The PDK used here is IHP SG13G2 with a modified .lib file: the timing, capacitance and power values were changed, while the .lef, .gds and wire RC files are unchanged. All results below are for the modified .lib, and differ from what the original PDK gives.

### src/rtl/i2s_serializer.sv
// I2S transmitter: a holding register feeds left/right 24-bit shift registers that are
// serialized MSB first into 32-bit slots. Build option: I2S_ZERO_ON_UNDERRUN_EN (silence on underrun).
module i2s_serializer (
    input  logic        clk,
    input  logic        rst,
    input  logic        SCLK,
    input  logic        LRCLK,
    input  logic [23:0] lft_in,
    input  logic [23:0] rht_in,
    input  logic        vld,
    output logic        rdy,
    output logic        SDin,
    output logic        frm_strt,
    output logic        undrn
);

    typedef enum logic [1:0] {
        ST_IDLE  = 2'd0,
        ST_LEFT  = 2'd1,
        ST_RIGHT = 2'd2
    } slot_e;

    typedef struct packed {
        logic [23:0] lft;
        logic [23:0] rht;
    } pair_t;

    localparam logic [4:0] DATA_BITS = 5'd24;
    localparam logic [4:0] CNT_MAX   = 5'd31;

    logic        sclk_q, lrclk_q;
    logic        sclk_fall, lrclk_fall, lrclk_rise, accept;
    pair_t       hold_q, hold_d;
    logic        full_q, full_d;
    logic        rdy_q, rdy_d;
    logic [23:0] sh_l_q, sh_l_d;
    logic [23:0] sh_r_q, sh_r_d;
    logic [4:0]  cnt_q, cnt_d;
    slot_e       state_q, state_d;
    logic        sdin_q, sdin_d;
    logic        frm_strt_q, frm_strt_d;
    logic        undrn_q, undrn_d;
`ifndef I2S_ZERO_ON_UNDERRUN_EN
    pair_t       prev_q, prev_d;
`endif

    assign sclk_fall  = sclk_q & ~SCLK;
    assign lrclk_fall = lrclk_q & ~LRCLK;
    assign lrclk_rise = ~lrclk_q & LRCLK;
    assign accept     = vld & rdy_q;

    always_comb begin
        // NOTE: every next-state signal gets a default first so no path can infer a latch.
        hold_d     = hold_q;
        full_d     = full_q;
        sh_l_d     = sh_l_q;
        sh_r_d     = sh_r_q;
        cnt_d      = cnt_q;
        state_d    = state_q;
        sdin_d     = sdin_q;
        frm_strt_d = lrclk_fall;
        undrn_d    = lrclk_fall & ~full_q;
`ifndef I2S_ZERO_ON_UNDERRUN_EN
        prev_d     = prev_q;
`endif

        // A load empties the holding register, but a pair accepted in the same cycle refills it.
        if (lrclk_fall && full_q) begin
            full_d = 1'b0;
        end
        if (accept) begin
            hold_d.lft = lft_in;
            hold_d.rht = rht_in;
            full_d     = 1'b1;
        end
        rdy_d = ~full_d;

        if (lrclk_fall) begin
            state_d = ST_LEFT;
            cnt_d   = '0;
            if (sclk_fall) begin
                sdin_d = 1'b0;
            end
            if (full_q) begin
                sh_l_d = hold_q.lft;
                sh_r_d = hold_q.rht;
`ifndef I2S_ZERO_ON_UNDERRUN_EN
                prev_d = hold_q;
`endif
            end else begin
`ifdef I2S_ZERO_ON_UNDERRUN_EN
                sh_l_d = '0;
                sh_r_d = '0;
`else
                sh_l_d = prev_q.lft;
                sh_r_d = prev_q.rht;
`endif
            end
        end else if (lrclk_rise) begin
            cnt_d = '0;
            if (state_q != ST_IDLE) begin
                state_d = ST_RIGHT;
            end
            if (sclk_fall) begin
                sdin_d = 1'b0;
            end
        end else if (sclk_fall) begin
            if (state_q == ST_IDLE || cnt_q >= DATA_BITS) begin
                sdin_d = 1'b0;
            end else if (state_q == ST_RIGHT) begin
                sdin_d = sh_r_q[23];
                sh_r_d = {sh_r_q[22:0], 1'b0};
            end else begin
                sdin_d = sh_l_q[23];
                sh_l_d = {sh_l_q[22:0], 1'b0};
            end
            if (cnt_q != CNT_MAX) begin
                cnt_d = cnt_q + 5'd1;
            end
        end
    end

    always_ff @(posedge clk) begin
        // NOTE: state registers use non-blocking assignments so every flop samples pre-edge values.
        if (rst) begin
            sclk_q     <= 1'b1;
            lrclk_q    <= 1'b1;
            hold_q     <= '0;
            full_q     <= 1'b0;
            rdy_q      <= 1'b0;
            sh_l_q     <= '0;
            sh_r_q     <= '0;
            cnt_q      <= '0;
            state_q    <= ST_IDLE;
            sdin_q     <= 1'b0;
            frm_strt_q <= 1'b0;
            undrn_q    <= 1'b0;
`ifndef I2S_ZERO_ON_UNDERRUN_EN
            prev_q     <= '0;
`endif
        end else begin
            sclk_q     <= SCLK;
            lrclk_q    <= LRCLK;
            hold_q     <= hold_d;
            full_q     <= full_d;
            rdy_q      <= rdy_d;
            sh_l_q     <= sh_l_d;
            sh_r_q     <= sh_r_d;
            cnt_q      <= cnt_d;
            state_q    <= state_d;
            sdin_q     <= sdin_d;
            frm_strt_q <= frm_strt_d;
            undrn_q    <= undrn_d;
`ifndef I2S_ZERO_ON_UNDERRUN_EN
            prev_q     <= prev_d;
`endif
        end
    end

    assign rdy      = rdy_q;
    assign SDin     = sdin_q;
    assign frm_strt = frm_strt_q;
    assign undrn    = undrn_q;

endmodule

### config.mk
export PLATFORM = ihp-sg13g2
export DESIGN_NAME = i2s_serializer
export DESIGN_NICKNAME = d
export VERILOG_FILES = /design/src/rtl/i2s_serializer.sv
export SDC_FILE = /design/constraint.sdc
export NUM_CORES = 1
export LEC_CHECK = 0
export ABC_CLOCK_PERIOD_IN_PS = 1500
export BUFFER_PORTS_ARGS = -buffer_cell sg13g2_buf_2
export CAP_MARGIN = 20
export CORE_MARGIN = 20
export CORE_UTILIZATION = 40
export DETAILED_ROUTE_END_ITERATION = 8
export HOLD_SLACK_MARGIN = 0.12
export LIB_FILES = /design/modified/sg13g2_stdcell_typ_1p20V_25C.lib
export SLEW_MARGIN = 25
export SYNTH_ARGS = -nofsm -noshare
export SYNTH_HDL_FRONTEND = slang
export SYNTH_SLANG_ARGS = --single-unit
### constraint.sdc
create_clock -name clk -period 1.5 [get_ports clk]
set_input_delay 0.075 -clock clk [delete_from_list [all_inputs] [get_ports clk]]
set_output_delay 0.075 -clock clk [all_outputs]
set_load 0.005 [all_outputs]
### ihp-sg13g2_excerpts/config.mk
# Some lines of ihp-sg13g2/config.mk
# A value set with ?= is a default, which the design's own settings replace.
export DONT_USE_CELLS += \
sg13g2_lgcp_1 \
sg13g2_sighold \
sg13g2_slgcp_1 \
sg13g2_dfrbp_2
export MIN_ROUTING_LAYER    ?= Metal2
export MAX_ROUTING_LAYER    ?= Metal5
### ihp-sg13g2_excerpts/tech.lef
# Some lines of ihp-sg13g2/lef/sg13g2_tech.lef
LAYER Metal2
  TYPE ROUTING ;
  DIRECTION VERTICAL ;
  PITCH 0.48 ;
  WIDTH 0.20 ;
END Metal2
LAYER Metal3
  TYPE ROUTING ;
  DIRECTION HORIZONTAL ;
  PITCH 0.42 ;
  WIDTH 0.20 ;
END Metal3
LAYER Metal4
  TYPE ROUTING ;
  DIRECTION VERTICAL ;
  PITCH 0.48 ;
  WIDTH 0.20 ;
END Metal4
LAYER Metal5
  TYPE ROUTING ;
  DIRECTION HORIZONTAL ;
  PITCH 0.42 ;
  WIDTH 0.20 ;
END Metal5
# Some lines of ihp-sg13g2/lef/sg13g2_stdcell.lef
SITE CoreSite
  CLASS CORE ;
  SIZE 0.48 BY 3.78 ;
END CoreSite
### ihp-sg13g2_excerpts/setRC.tcl
# Some lines of ihp-sg13g2/setRC.tcl
# kohm/um and pF/um, for estimates until the routed wires are extracted.
set_layer_rc -layer Metal2 -resistance 2.53519E-03 -capacitance 1.69121E-04
set_layer_rc -layer Metal3 -resistance 1.54329E-03 -capacitance 1.82832E-04
set_layer_rc -layer Metal4 -resistance 6.31424E-04 -capacitance 1.66454E-04
set_layer_rc -layer Metal5 -resistance 6.84051E-04 -capacitance 8.57431E-05
set_wire_rc -signal -resistance 2.07259E-03 -capacitance 1.73072E-04
set_wire_rc -clock -resistance 2.48603E-03 -capacitance 1.44812E-04
### ihp-sg13g2_excerpts/modified/cells.lib
/* Modified .lib (not the original IHP SG13G2 values) */
/* An excerpt, not the whole library; the values are the modified ones that the flow read. Cells:
   for some kinds of gate, the type with the most total area after synthesis. Some cells of the
   worst setup path after synthesis are included. Delay tables are given for some arcs of that path,
   cut to the rows and columns near its slews and loads. Further tables are examples, with their
   first few index points only. Other cells, attributes and tables are omitted. */
/* /design/modified/sg13g2_stdcell_typ_1p20V_25C.lib (modified) */
library (sg13g2_stdcell_typ_1p20V_25C) {
  delay_model : table_lookup;
  capacitive_load_unit (1,pf);
  leakage_power_unit : "1pW";
  time_unit : "1ns";
  voltage_unit : "1V";
  nom_voltage : 1.2;
  power_lut_template (POWER_7x7ds1) {
    variable_1 : input_transition_time;
    variable_2 : total_output_net_capacitance;
  }
  lu_table_template (TIMING_DELAY_7x7ds1) {
    variable_1 : input_net_transition;
    variable_2 : total_output_net_capacitance;
  }
  power_lut_template (passive_POWER_7x1ds1) {
    variable_1 : input_transition_time;
  }
  cell (sg13g2_a21oi_1) {
    area : 9.072;
    cell_leakage_power : 95.0159;
    pin (Y) {
      direction : "output";
      function : "!((A1*A2)+B1)";
      max_capacitance : 0.3;
    }
    pin (A1) {
      direction : "input";
      capacitance : 0.00295364;
      rise_capacitance : 0.0029262;
      fall_capacitance : 0.00298108;
    }
    pin (A2) {
      direction : "input";
      capacitance : 0.0029885;
      rise_capacitance : 0.0030339;
      fall_capacitance : 0.0029431;
    }
    pin (B1) {
      direction : "input";
      capacitance : 0.00282072;
      rise_capacitance : 0.00288982;
      fall_capacitance : 0.00275163;
    }
  }
  cell (sg13g2_a21oi_2) {
    area : 14.5152;
    pin (Y) {
      direction : "output";
      function : "!((A1*A2)+B1)";
      max_capacitance : 0.6;
      timing () {
        related_pin : "A1";
        timing_sense : negative_unate;
        timing_type : combinational;
        cell_rise (TIMING_DELAY_7x7ds1) {
          index_1 ("0.0186, 0.0966, 0.174");
          index_2 ("0.001, 0.0468");
          values ( \
            "0.0503733, 0.210654", \
            "0.0794115, 0.248854", \
            "0.0946827, 0.280865" \
          );
        }
      }
    }
    pin (A1) {
      direction : "input";
      capacitance : 0.00569678;
      rise_capacitance : 0.00564295;
      fall_capacitance : 0.0057506;
    }
    pin (A2) {
      direction : "input";
      capacitance : 0.00595867;
      rise_capacitance : 0.00604793;
      fall_capacitance : 0.00586942;
    }
    pin (B1) {
      direction : "input";
      capacitance : 0.00552731;
      rise_capacitance : 0.00566602;
      fall_capacitance : 0.00538859;
    }
  }
  cell (sg13g2_and2_1) {
    area : 9.072;
    pin (X) {
      direction : "output";
      function : "(A*B)";
      max_capacitance : 0.3;
      timing () {
        related_pin : "B";
        timing_sense : positive_unate;
        timing_type : combinational;
        cell_rise (TIMING_DELAY_7x7ds1) {
          index_1 ("0.0186, 0.0966");
          index_2 ("0.001, 0.0234, 0.039");
          values ( \
            "0.0481878, 0.0950008, 0.124642", \
            "0.0692118, 0.116562, 0.146241" \
          );
        }
      }
    }
    pin (A) {
      direction : "input";
      capacitance : 0.00333075;
      rise_capacitance : 0.00333312;
      fall_capacitance : 0.00332837;
    }
    pin (B) {
      direction : "input";
      capacitance : 0.00332232;
      rise_capacitance : 0.00339224;
      fall_capacitance : 0.00325239;
    }
  }
  cell (sg13g2_and4_1) {
    area : 14.5152;
    cell_leakage_power : 174.695;
    pin (X) {
      direction : "output";
      function : "(A*B*C*D)";
      max_capacitance : 0.3;
    }
    pin (A) {
      direction : "input";
      capacitance : 0.0031044;
      rise_capacitance : 0.00308688;
      fall_capacitance : 0.00312191;
    }
    pin (B) {
      direction : "input";
      capacitance : 0.00326948;
      rise_capacitance : 0.00331464;
      fall_capacitance : 0.00322432;
    }
    pin (C) {
      direction : "input";
      capacitance : 0.00326346;
      rise_capacitance : 0.00332081;
      fall_capacitance : 0.00320611;
    }
    pin (D) {
      direction : "input";
      capacitance : 0.00327389;
      rise_capacitance : 0.0033436;
      fall_capacitance : 0.00320416;
    }
  }
  cell (sg13g2_buf_8) {
    area : 23.5872;
    cell_leakage_power : 741.178;
    pin (X) {
      direction : "output";
      function : "A";
      max_capacitance : 2.4;
      timing () {
        related_pin : "A";
        timing_sense : positive_unate;
        timing_type : combinational;
        cell_rise (TIMING_DELAY_7x7ds1) {
          index_1 ("0.0186, 0.0966");
          index_2 ("0.001, 0.1872");
          values ( \
            "0.0402267, 0.0926719", \
            "0.0674485, 0.12074" \
          );
        }
      }
    }
    pin (A) {
      direction : "input";
      capacitance : 0.0093367;
      rise_capacitance : 0.00949265;
      fall_capacitance : 0.00918076;
    }
  }
  cell (sg13g2_dfrbpq_1) {
    area : 48.9888;
    cell_leakage_power : 653.46;
    pin (Q) {
      direction : "output";
      function : "IQ";
      max_capacitance : 0.3;
      timing () {
        related_pin : "CLK";
        timing_sense : non_unate;
        timing_type : rising_edge;
        cell_rise (TIMING_DELAY_7x7ds1) {
          index_1 ("0.0186, 0.0966");
          index_2 ("0.001, 0.0234, 0.039");
          values ( \
            "0.159438, 0.225987, 0.270169", \
            "0.197761, 0.264896, 0.309197" \
          );
        }
      }
    }
    pin (CLK) {
      direction : "input";
      capacitance : 0.00332362;
      rise_capacitance : 0.00356322;
      fall_capacitance : 0.00304408;
      internal_power () {
        rise_power (passive_POWER_7x1ds1) {
          index_1 ("0.0186, 0.0966");
          values ( \
            "0.00718042, 0.00692933" \
          );
        }
      }
    }
    pin (D) {
      direction : "input";
      capacitance : 0.00170354;
      rise_capacitance : 0.00169144;
      fall_capacitance : 0.00171566;
    }
    pin (RESET_B) {
      direction : "input";
      capacitance : 0.00610399;
      rise_capacitance : 0.00611591;
      fall_capacitance : 0.00609406;
    }
    ff (IQ,IQN) {
      clear : "RESET_B'";
      clocked_on : "CLK";
      next_state : "D";
    }
  }
  cell (sg13g2_inv_1) {
    area : 5.4432;
    cell_leakage_power : 61.7431;
    pin (Y) {
      direction : "output";
      function : "!(A)";
      max_capacitance : 0.3;
      timing () {
        related_pin : "A";
        timing_sense : negative_unate;
        timing_type : combinational;
        cell_rise (TIMING_DELAY_7x7ds1) {
          index_1 ("0.0186, 0.0966");
          index_2 ("0.001, 0.0234, 0.039");
          values ( \
            "0.0164518, 0.0679175, 0.10251", \
            "0.0318667, 0.101903, 0.137874" \
          );
        }
      }
    }
    pin (A) {
      direction : "input";
      capacitance : 0.00289612;
      rise_capacitance : 0.00294839;
      fall_capacitance : 0.00284387;
    }
  }
  cell (sg13g2_mux2_1) {
    area : 18.144;
    cell_leakage_power : 201.998;
    pin (X) {
      direction : "output";
      function : "(!S*A0)+(S*A1)";
      max_capacitance : 0.3;
      timing () {
        related_pin : "A0";
        timing_sense : positive_unate;
        timing_type : combinational;
        cell_rise (TIMING_DELAY_7x7ds1) {
          index_1 ("0.0186, 0.0966");
          index_2 ("0.001, 0.0234, 0.039");
          values ( \
            "0.0668757, 0.126655, 0.16423", \
            "0.0969375, 0.156998, 0.194655" \
          );
        }
      }
      internal_power () {
        related_pin : "S";
        rise_power (POWER_7x7ds1) {
          index_1 ("0.0186, 0.0966");
          index_2 ("0.001, 0.0234");
          values ( \
            "0.00680758, 0.00709303", \
            "0.00673907, 0.00701005" \
          );
        }
      }
    }
    pin (A0) {
      direction : "input";
      capacitance : 0.00342008;
      rise_capacitance : 0.0034723;
      fall_capacitance : 0.00336784;
    }
    pin (A1) {
      direction : "input";
      capacitance : 0.00354807;
      rise_capacitance : 0.00360009;
      fall_capacitance : 0.00349605;
    }
    pin (S) {
      direction : "input";
      capacitance : 0.00621188;
      rise_capacitance : 0.00626881;
      fall_capacitance : 0.00615496;
    }
  }
  cell (sg13g2_nand2_1) {
    area : 7.2576;
    cell_leakage_power : 81.2456;
    pin (Y) {
      direction : "output";
      function : "!(A*B)";
      max_capacitance : 0.3;
      timing () {
        related_pin : "B";
        timing_sense : negative_unate;
        timing_type : combinational;
        cell_fall (TIMING_DELAY_7x7ds1) {
          index_1 ("0.0186, 0.0966, 0.174");
          index_2 ("0.001, 0.0234");
          values ( \
            "0.0315548, 0.115358", \
            "0.053725, 0.148554", \
            "0.0665741, 0.176723" \
          );
        }
      }
      internal_power () {
        related_pin : "B";
        rise_power (POWER_7x7ds1) {
          index_1 ("0.0186, 0.0966, 0.174");
          index_2 ("0.001, 0.0234");
          values ( \
            "0.0015537, 0.00167122", \
            "0.00143219, 0.00156279", \
            "0.00152486, 0.00151367" \
          );
        }
      }
    }
    pin (A) {
      direction : "input";
      capacitance : 0.00380943;
      rise_capacitance : 0.00386448;
      fall_capacitance : 0.00375437;
    }
    pin (B) {
      direction : "input";
      capacitance : 0.00393112;
      rise_capacitance : 0.00408676;
      fall_capacitance : 0.00377546;
    }
  }
  cell (sg13g2_nor2b_2) {
    area : 12.7008;
    cell_leakage_power : 300.072;
    pin (Y) {
      direction : "output";
      function : "!(A+!B_N)";
      max_capacitance : 0.6;
      timing () {
        related_pin : "B_N";
        timing_sense : positive_unate;
        timing_type : combinational;
        cell_rise (TIMING_DELAY_7x7ds1) {
          index_1 ("0.0186, 0.0966");
          index_2 ("0.001, 0.0468");
          values ( \
            "0.0762006, 0.207563", \
            "0.113086, 0.244563" \
          );
        }
      }
    }
    pin (A) {
      direction : "input";
      capacitance : 0.0061821;
      rise_capacitance : 0.0063525;
      fall_capacitance : 0.00601171;
    }
    pin (B_N) {
      direction : "input";
      capacitance : 0.00292171;
      rise_capacitance : 0.00297027;
      fall_capacitance : 0.00287315;
    }
  }
  cell (sg13g2_o21ai_1) {
    area : 9.072;
    cell_leakage_power : 98.7792;
    pin (Y) {
      direction : "output";
      function : "!((A1+A2)*B1)";
      max_capacitance : 0.3;
      timing () {
        related_pin : "A1";
        timing_sense : negative_unate;
        timing_type : combinational;
        cell_rise (TIMING_DELAY_7x7ds1) {
          index_1 ("0.0186, 0.0966, 0.174");
          index_2 ("0.001, 0.0234, 0.039");
          values ( \
            "0.0681783, 0.2281, 0.337604", \
            "0.0972553, 0.261153, 0.370945", \
            "0.116162, 0.28944, 0.399635" \
          );
        }
      }
    }
    pin (A1) {
      direction : "input";
      capacitance : 0.00367499;
      rise_capacitance : 0.00377596;
      fall_capacitance : 0.00357402;
    }
    pin (A2) {
      direction : "input";
      capacitance : 0.00364125;
      rise_capacitance : 0.00384502;
      fall_capacitance : 0.00343749;
    }
    pin (B1) {
      direction : "input";
      capacitance : 0.0034985;
      rise_capacitance : 0.00359659;
      fall_capacitance : 0.00340041;
    }
  }
  cell (sg13g2_or2_1) {
    area : 9.072;
    cell_leakage_power : 110.299;
    pin (X) {
      direction : "output";
      function : "(A+B)";
      max_capacitance : 0.3;
      timing () {
        related_pin : "A";
        timing_sense : positive_unate;
        timing_type : combinational;
        cell_rise (TIMING_DELAY_7x7ds1) {
          index_1 ("0.0186, 0.0966");
          index_2 ("0.001, 0.0234, 0.039");
          values ( \
            "0.043966, 0.095426, 0.129304", \
            "0.0729537, 0.124822, 0.158741" \
          );
        }
      }
    }
    pin (A) {
      direction : "input";
      capacitance : 0.00288844;
      rise_capacitance : 0.00287738;
      fall_capacitance : 0.00289948;
    }
    pin (B) {
      direction : "input";
      capacitance : 0.00268763;
      rise_capacitance : 0.00274828;
      fall_capacitance : 0.00262697;
    }
  }
  cell (sg13g2_tiehi) {
    area : 7.2576;
    cell_leakage_power : 83.0345;
    pin (L_HI) {
      direction : "output";
      function : "1";
    }
  }
}
The following results are with the modified .lib, not the original.
The excerpt's cells in the synthesized netlist.
Instances and area: dfrbpq_1 (count 158, total area 7740.2 um^2); nand2_1 (count 242, total area 1756.3 um^2); mux2_1 (count 48, total area 870.9 um^2); a21oi_1 (count 83, total area 753.0 um^2); buf_8 (count 23, total area 542.5 um^2); a21oi_2 (count 20, total area 290.3 um^2); and4_1 (count 4, total area 58.1 um^2); nor2b_2 (count 3, total area 38.1 um^2); and2_1 (count 2, total area 18.1 um^2); o21ai_1 (count 2, total area 18.1 um^2); or2_1 (count 2, total area 18.1 um^2); tiehi (count 1, total area 7.3 um^2); inv_1 (count 1, total area 5.4 um^2); other types (18) (count 219, total area 2231.6 um^2); total (count 808, total area 14348.2 um^2).

Slew, load and delay along the worst setup path after synthesis. Ideal clock, no wire load.

Kind: flip-flop to flip-flop. Launch clock arrival: 0.0000 ns.

Arc by arc: dfrbpq_1 (arc CLK->Q, edges rise->rise, input transition 0.0000 ns, load 0.0167 pF, cell delay 0.1969 ns); nor2b_2 (arc B_N->Y, edges rise->rise, input transition 0.0790 ns, load 0.0095 pF, cell delay 0.1292 ns); buf_8 (arc A->X, edges rise->rise, input transition 0.0567 ns, load 0.0281 pF, cell delay 0.0612 ns); and2_1 (arc B->X, edges rise->rise, input transition 0.0210 ns, load 0.0095 pF, cell delay 0.0666 ns); buf_8 (arc A->X, edges rise->rise, input transition 0.0355 ns, load 0.0379 pF, cell delay 0.0565 ns); buf_16 (arc A->X, edges rise->rise, input transition 0.0237 ns, load 0.0705 pF, cell delay 0.0520 ns); buf_16 (arc A->X, edges rise->rise, input transition 0.0227 ns, load 0.0409 pF, cell delay 0.0474 ns); nand2_1 (arc B->Y, edges rise->fall, input transition 0.0175 ns, load 0.0058 pF, cell delay 0.0490 ns); a21oi_2 (arc A1->Y, edges fall->rise, input transition 0.0463 ns, load 0.0017 pF, cell delay 0.0632 ns).

Data arrival time: 0.7220 ns. Required time: 1.3686 ns. Setup slack: 0.6466 ns.

The following results are with the modified .lib, not the original.
==> results.cfg <==
[worst_setup_path]
path_cells = nor2b_2 -> and2_1 -> buf_1 -> buf_1 -> nand2_1 -> a21oi_1
cpMostUsedCell = buf_1
cp.arrival_ns = 1.26
critical_path.max_stage_delay_ns = 0.22
start_kind = flop
crit_fanout = 8
cp.required_ns = 1.63
crit_path_top_delay_cell = dfrbpq_1
ff2ff_setup_slack_ns = 0.36
r2r.worst_path.cells = 6
path_class = reg -> reg
worstSetupEndpointType = flop

[clocking]
numCtsBuffers = 49
clock_path_buffers = 3
clock-sinks = 158
cts_root_buf = buf_8
path_clk_slew_ns = 0.02
htreeDepth = 5
ctsResizeCount = 0
worstSkewPairLatency_ns = 0.26
cts_setup_buffers = 0
cts_tree = built

[sta]
fmax_mhz = 880
rsz0062_at_grt = no
timing.hold.ws_ns = 0.126
drv_fanout = 1
fin_crit_ns = 1.14
drv_slew = 0
final.setup.tns_ns = 0
hold_viol = 0
maxSlewHeadroom_pct = 90.4
tightest_slew_ns = 0.241
min_period_over_period_pct = 75.7
fin_worst_skew_ns = 0.00313
setup_viol_count_final = 0

[die]
dieArea_mm2 = 0.0526
ios = 57
tap_cells = 0
die_x_um = 229
initial_utilization_pct = 41.0
rows = 49
coreArea_mm2 = 0.0350
die_y_um = 229

[placed_design]
postPlaceCellArea_mm2 = 0.0155
dp.cells = 1043
gp_congestion = 0.486
portBuffers = 56
dpl.hpwl_um = 18000

[grt]
grt_use_total_pct = 6.40
grt_pass1_wl_um = 39700
antenna_found_initial = 0
grt_pass1_vias = 6539
grt_start_max_net_pins = 17
grt_overflow = 0

[layout]
antenna_cells = 0
mostFrequentLayoutCells = nand2_1, dfrbpq_1, tiehi, nand3_1, buf_1
final_cells = 1152
layout.nets = 1205
final_common_cell = nand2_1
drive_gt1_share_pct = 12.6
syn_to_final_growth_pct = 25.2
stdcell_area_mm2 = 0.0180
fillCellCount = 1963

[routing]
drcViolationCount = 0
drt_iter0_drc = 235
num_vias = 6000
wl_metal3_um = 10400
first_pass_iters = 4
wirelength_um = 24300
viasPerCell = 5.21
metal2_length_um = 13700
routedWlPerCell_um = 21.1
ant_nets = 0
metal4_length_um = 161

[flow_run]
maxCapViolations = 0

[synth]
ys_warn_count = 1
ys_ff_latch = 158
synth-seq-area-share_pct = 53.9
synth_cells = 808
yosysUniqueCellTypes = 31
syn_avg_cell_area_um2 = 17.8
synth_area_mm2 = 0.0143

[power]
power_density_mw_per_mm2 = 437
total_power_mw = 7.84
leakage_nw = 1610
vdd_ir_drop_max_v = 0.00987

[hold_path]
hp-class = in -> reg
whs_path_depth = 4

[status]
outcome = finished, violations left
violations = max-fanout violations
-- timing repair --
| action | in CTS | in global routing |
|---|---|---|
| endpoints found under the hold margin | 56 | 0 |
| setup endpoints to repair | 0 | 0 |
| hold buffers | 58 | 0 |
-- sequential cells by signal (all words and copies together), names as in the netlist --
register and count:
SDin 1, cnt_q 5, frm_strt 1, full_q 1
hold_q 48, lrclk_q 1, prev_q 48, rdy 1
sclk_q 1, sh_l_q 24, sh_r_q 24, state_q 2
undrn 1
-- Yosys cell counts, drive strengths merged --
library cell / n / area, µm²
a21oi: 103 / 1040
a22oi: 2 / 21.7
and2: 2 / 18.1
and3: 2 / 25.4
and4: 4 / 58.1
buf: 72 / 1200
dfrbpq: 158 / 7740
inv: 1 / 5.44
mux2: 48 / 871
nand2: 244 / 1780
nand2b: 3 / 38.1
nand3: 143 / 1300
nand3b: 1 / 12.7
nand4: 3 / 32.7
nor2: 7 / 58.1
nor2b: 5 / 56.2
nor3: 4 / 36.3
o21ai: 2 / 18.1
or2: 2 / 18.1
or3: 1 / 12.7
tiehi: 1 / 7.26
-- critical path: cells and delay by family, from the launching register on --
kind / cells / cell delay, ns
AO/OA/AOI/OAI: 1 / 0.09
buffers and inverters: 2 / 0.27
flip-flops: 1 / 0.22
AND/OR/NAND/NOR: 3 / 0.43
-- layout make-up --
class	instances	area, µm²	area share (%)
multi-input combinational	576	5400	30.0
tie	158	1150	6.39
timing repair buffer	208	2160	12.0
clock inverter	2	10.9	0.0606
inverter	1	5.44	0.0303
clock buffer	49	1500	8.38
sequential	158	7740	43.1
-- worst paths after layout --
path | end | from
min | hold_q[16] | vld
max reg2reg | prev_q[17] | lrclk_q
min reg2reg | SDin | SDin
max | prev_q[17] | lrclk_q
-- report_power, final --
part | internal, mW | switching, mW
Combinational | 0.152 | 0.303
Clock | 2.02 | 1.53
Sequential | 3.78 | 0.0492
Total | 5.96 | 1.89
-- cells by family after synthesis --
logic type | count (synthesis) | share of synthesized area, %
AOI/OAI and AO/OA | 107 | 7.55
muxes | 48 | 6.07
and+or+nand+nor | 421 | 24.0
DFF | 158 | 53.9
other | 1 | 0.0506
buffers and inverters | 73 | 8.40
-- through the flow --
| stage | utilization, % | setup WS, ns |
|---|---|---|
| global route | 51.3 | 0.260 |
| CTS | 51.3 | 0.354 |
| finish | 51.3 | 0.364 |
| detailed placement | 44.2 | 0.358 |
| global placement | 44.2 | 0.421 |
| floorplan | - | 0.647 |
-- layer usage --
metal	up-vias	global-route usage (%)	part of all wire (%)
Metal1	3384	-	-
Metal2	2586	15.9	56
Metal3	30	10.2	43
Metal4	0	0	0.66
Metal5	-	0	0
(Power assumes the default switching activity.)
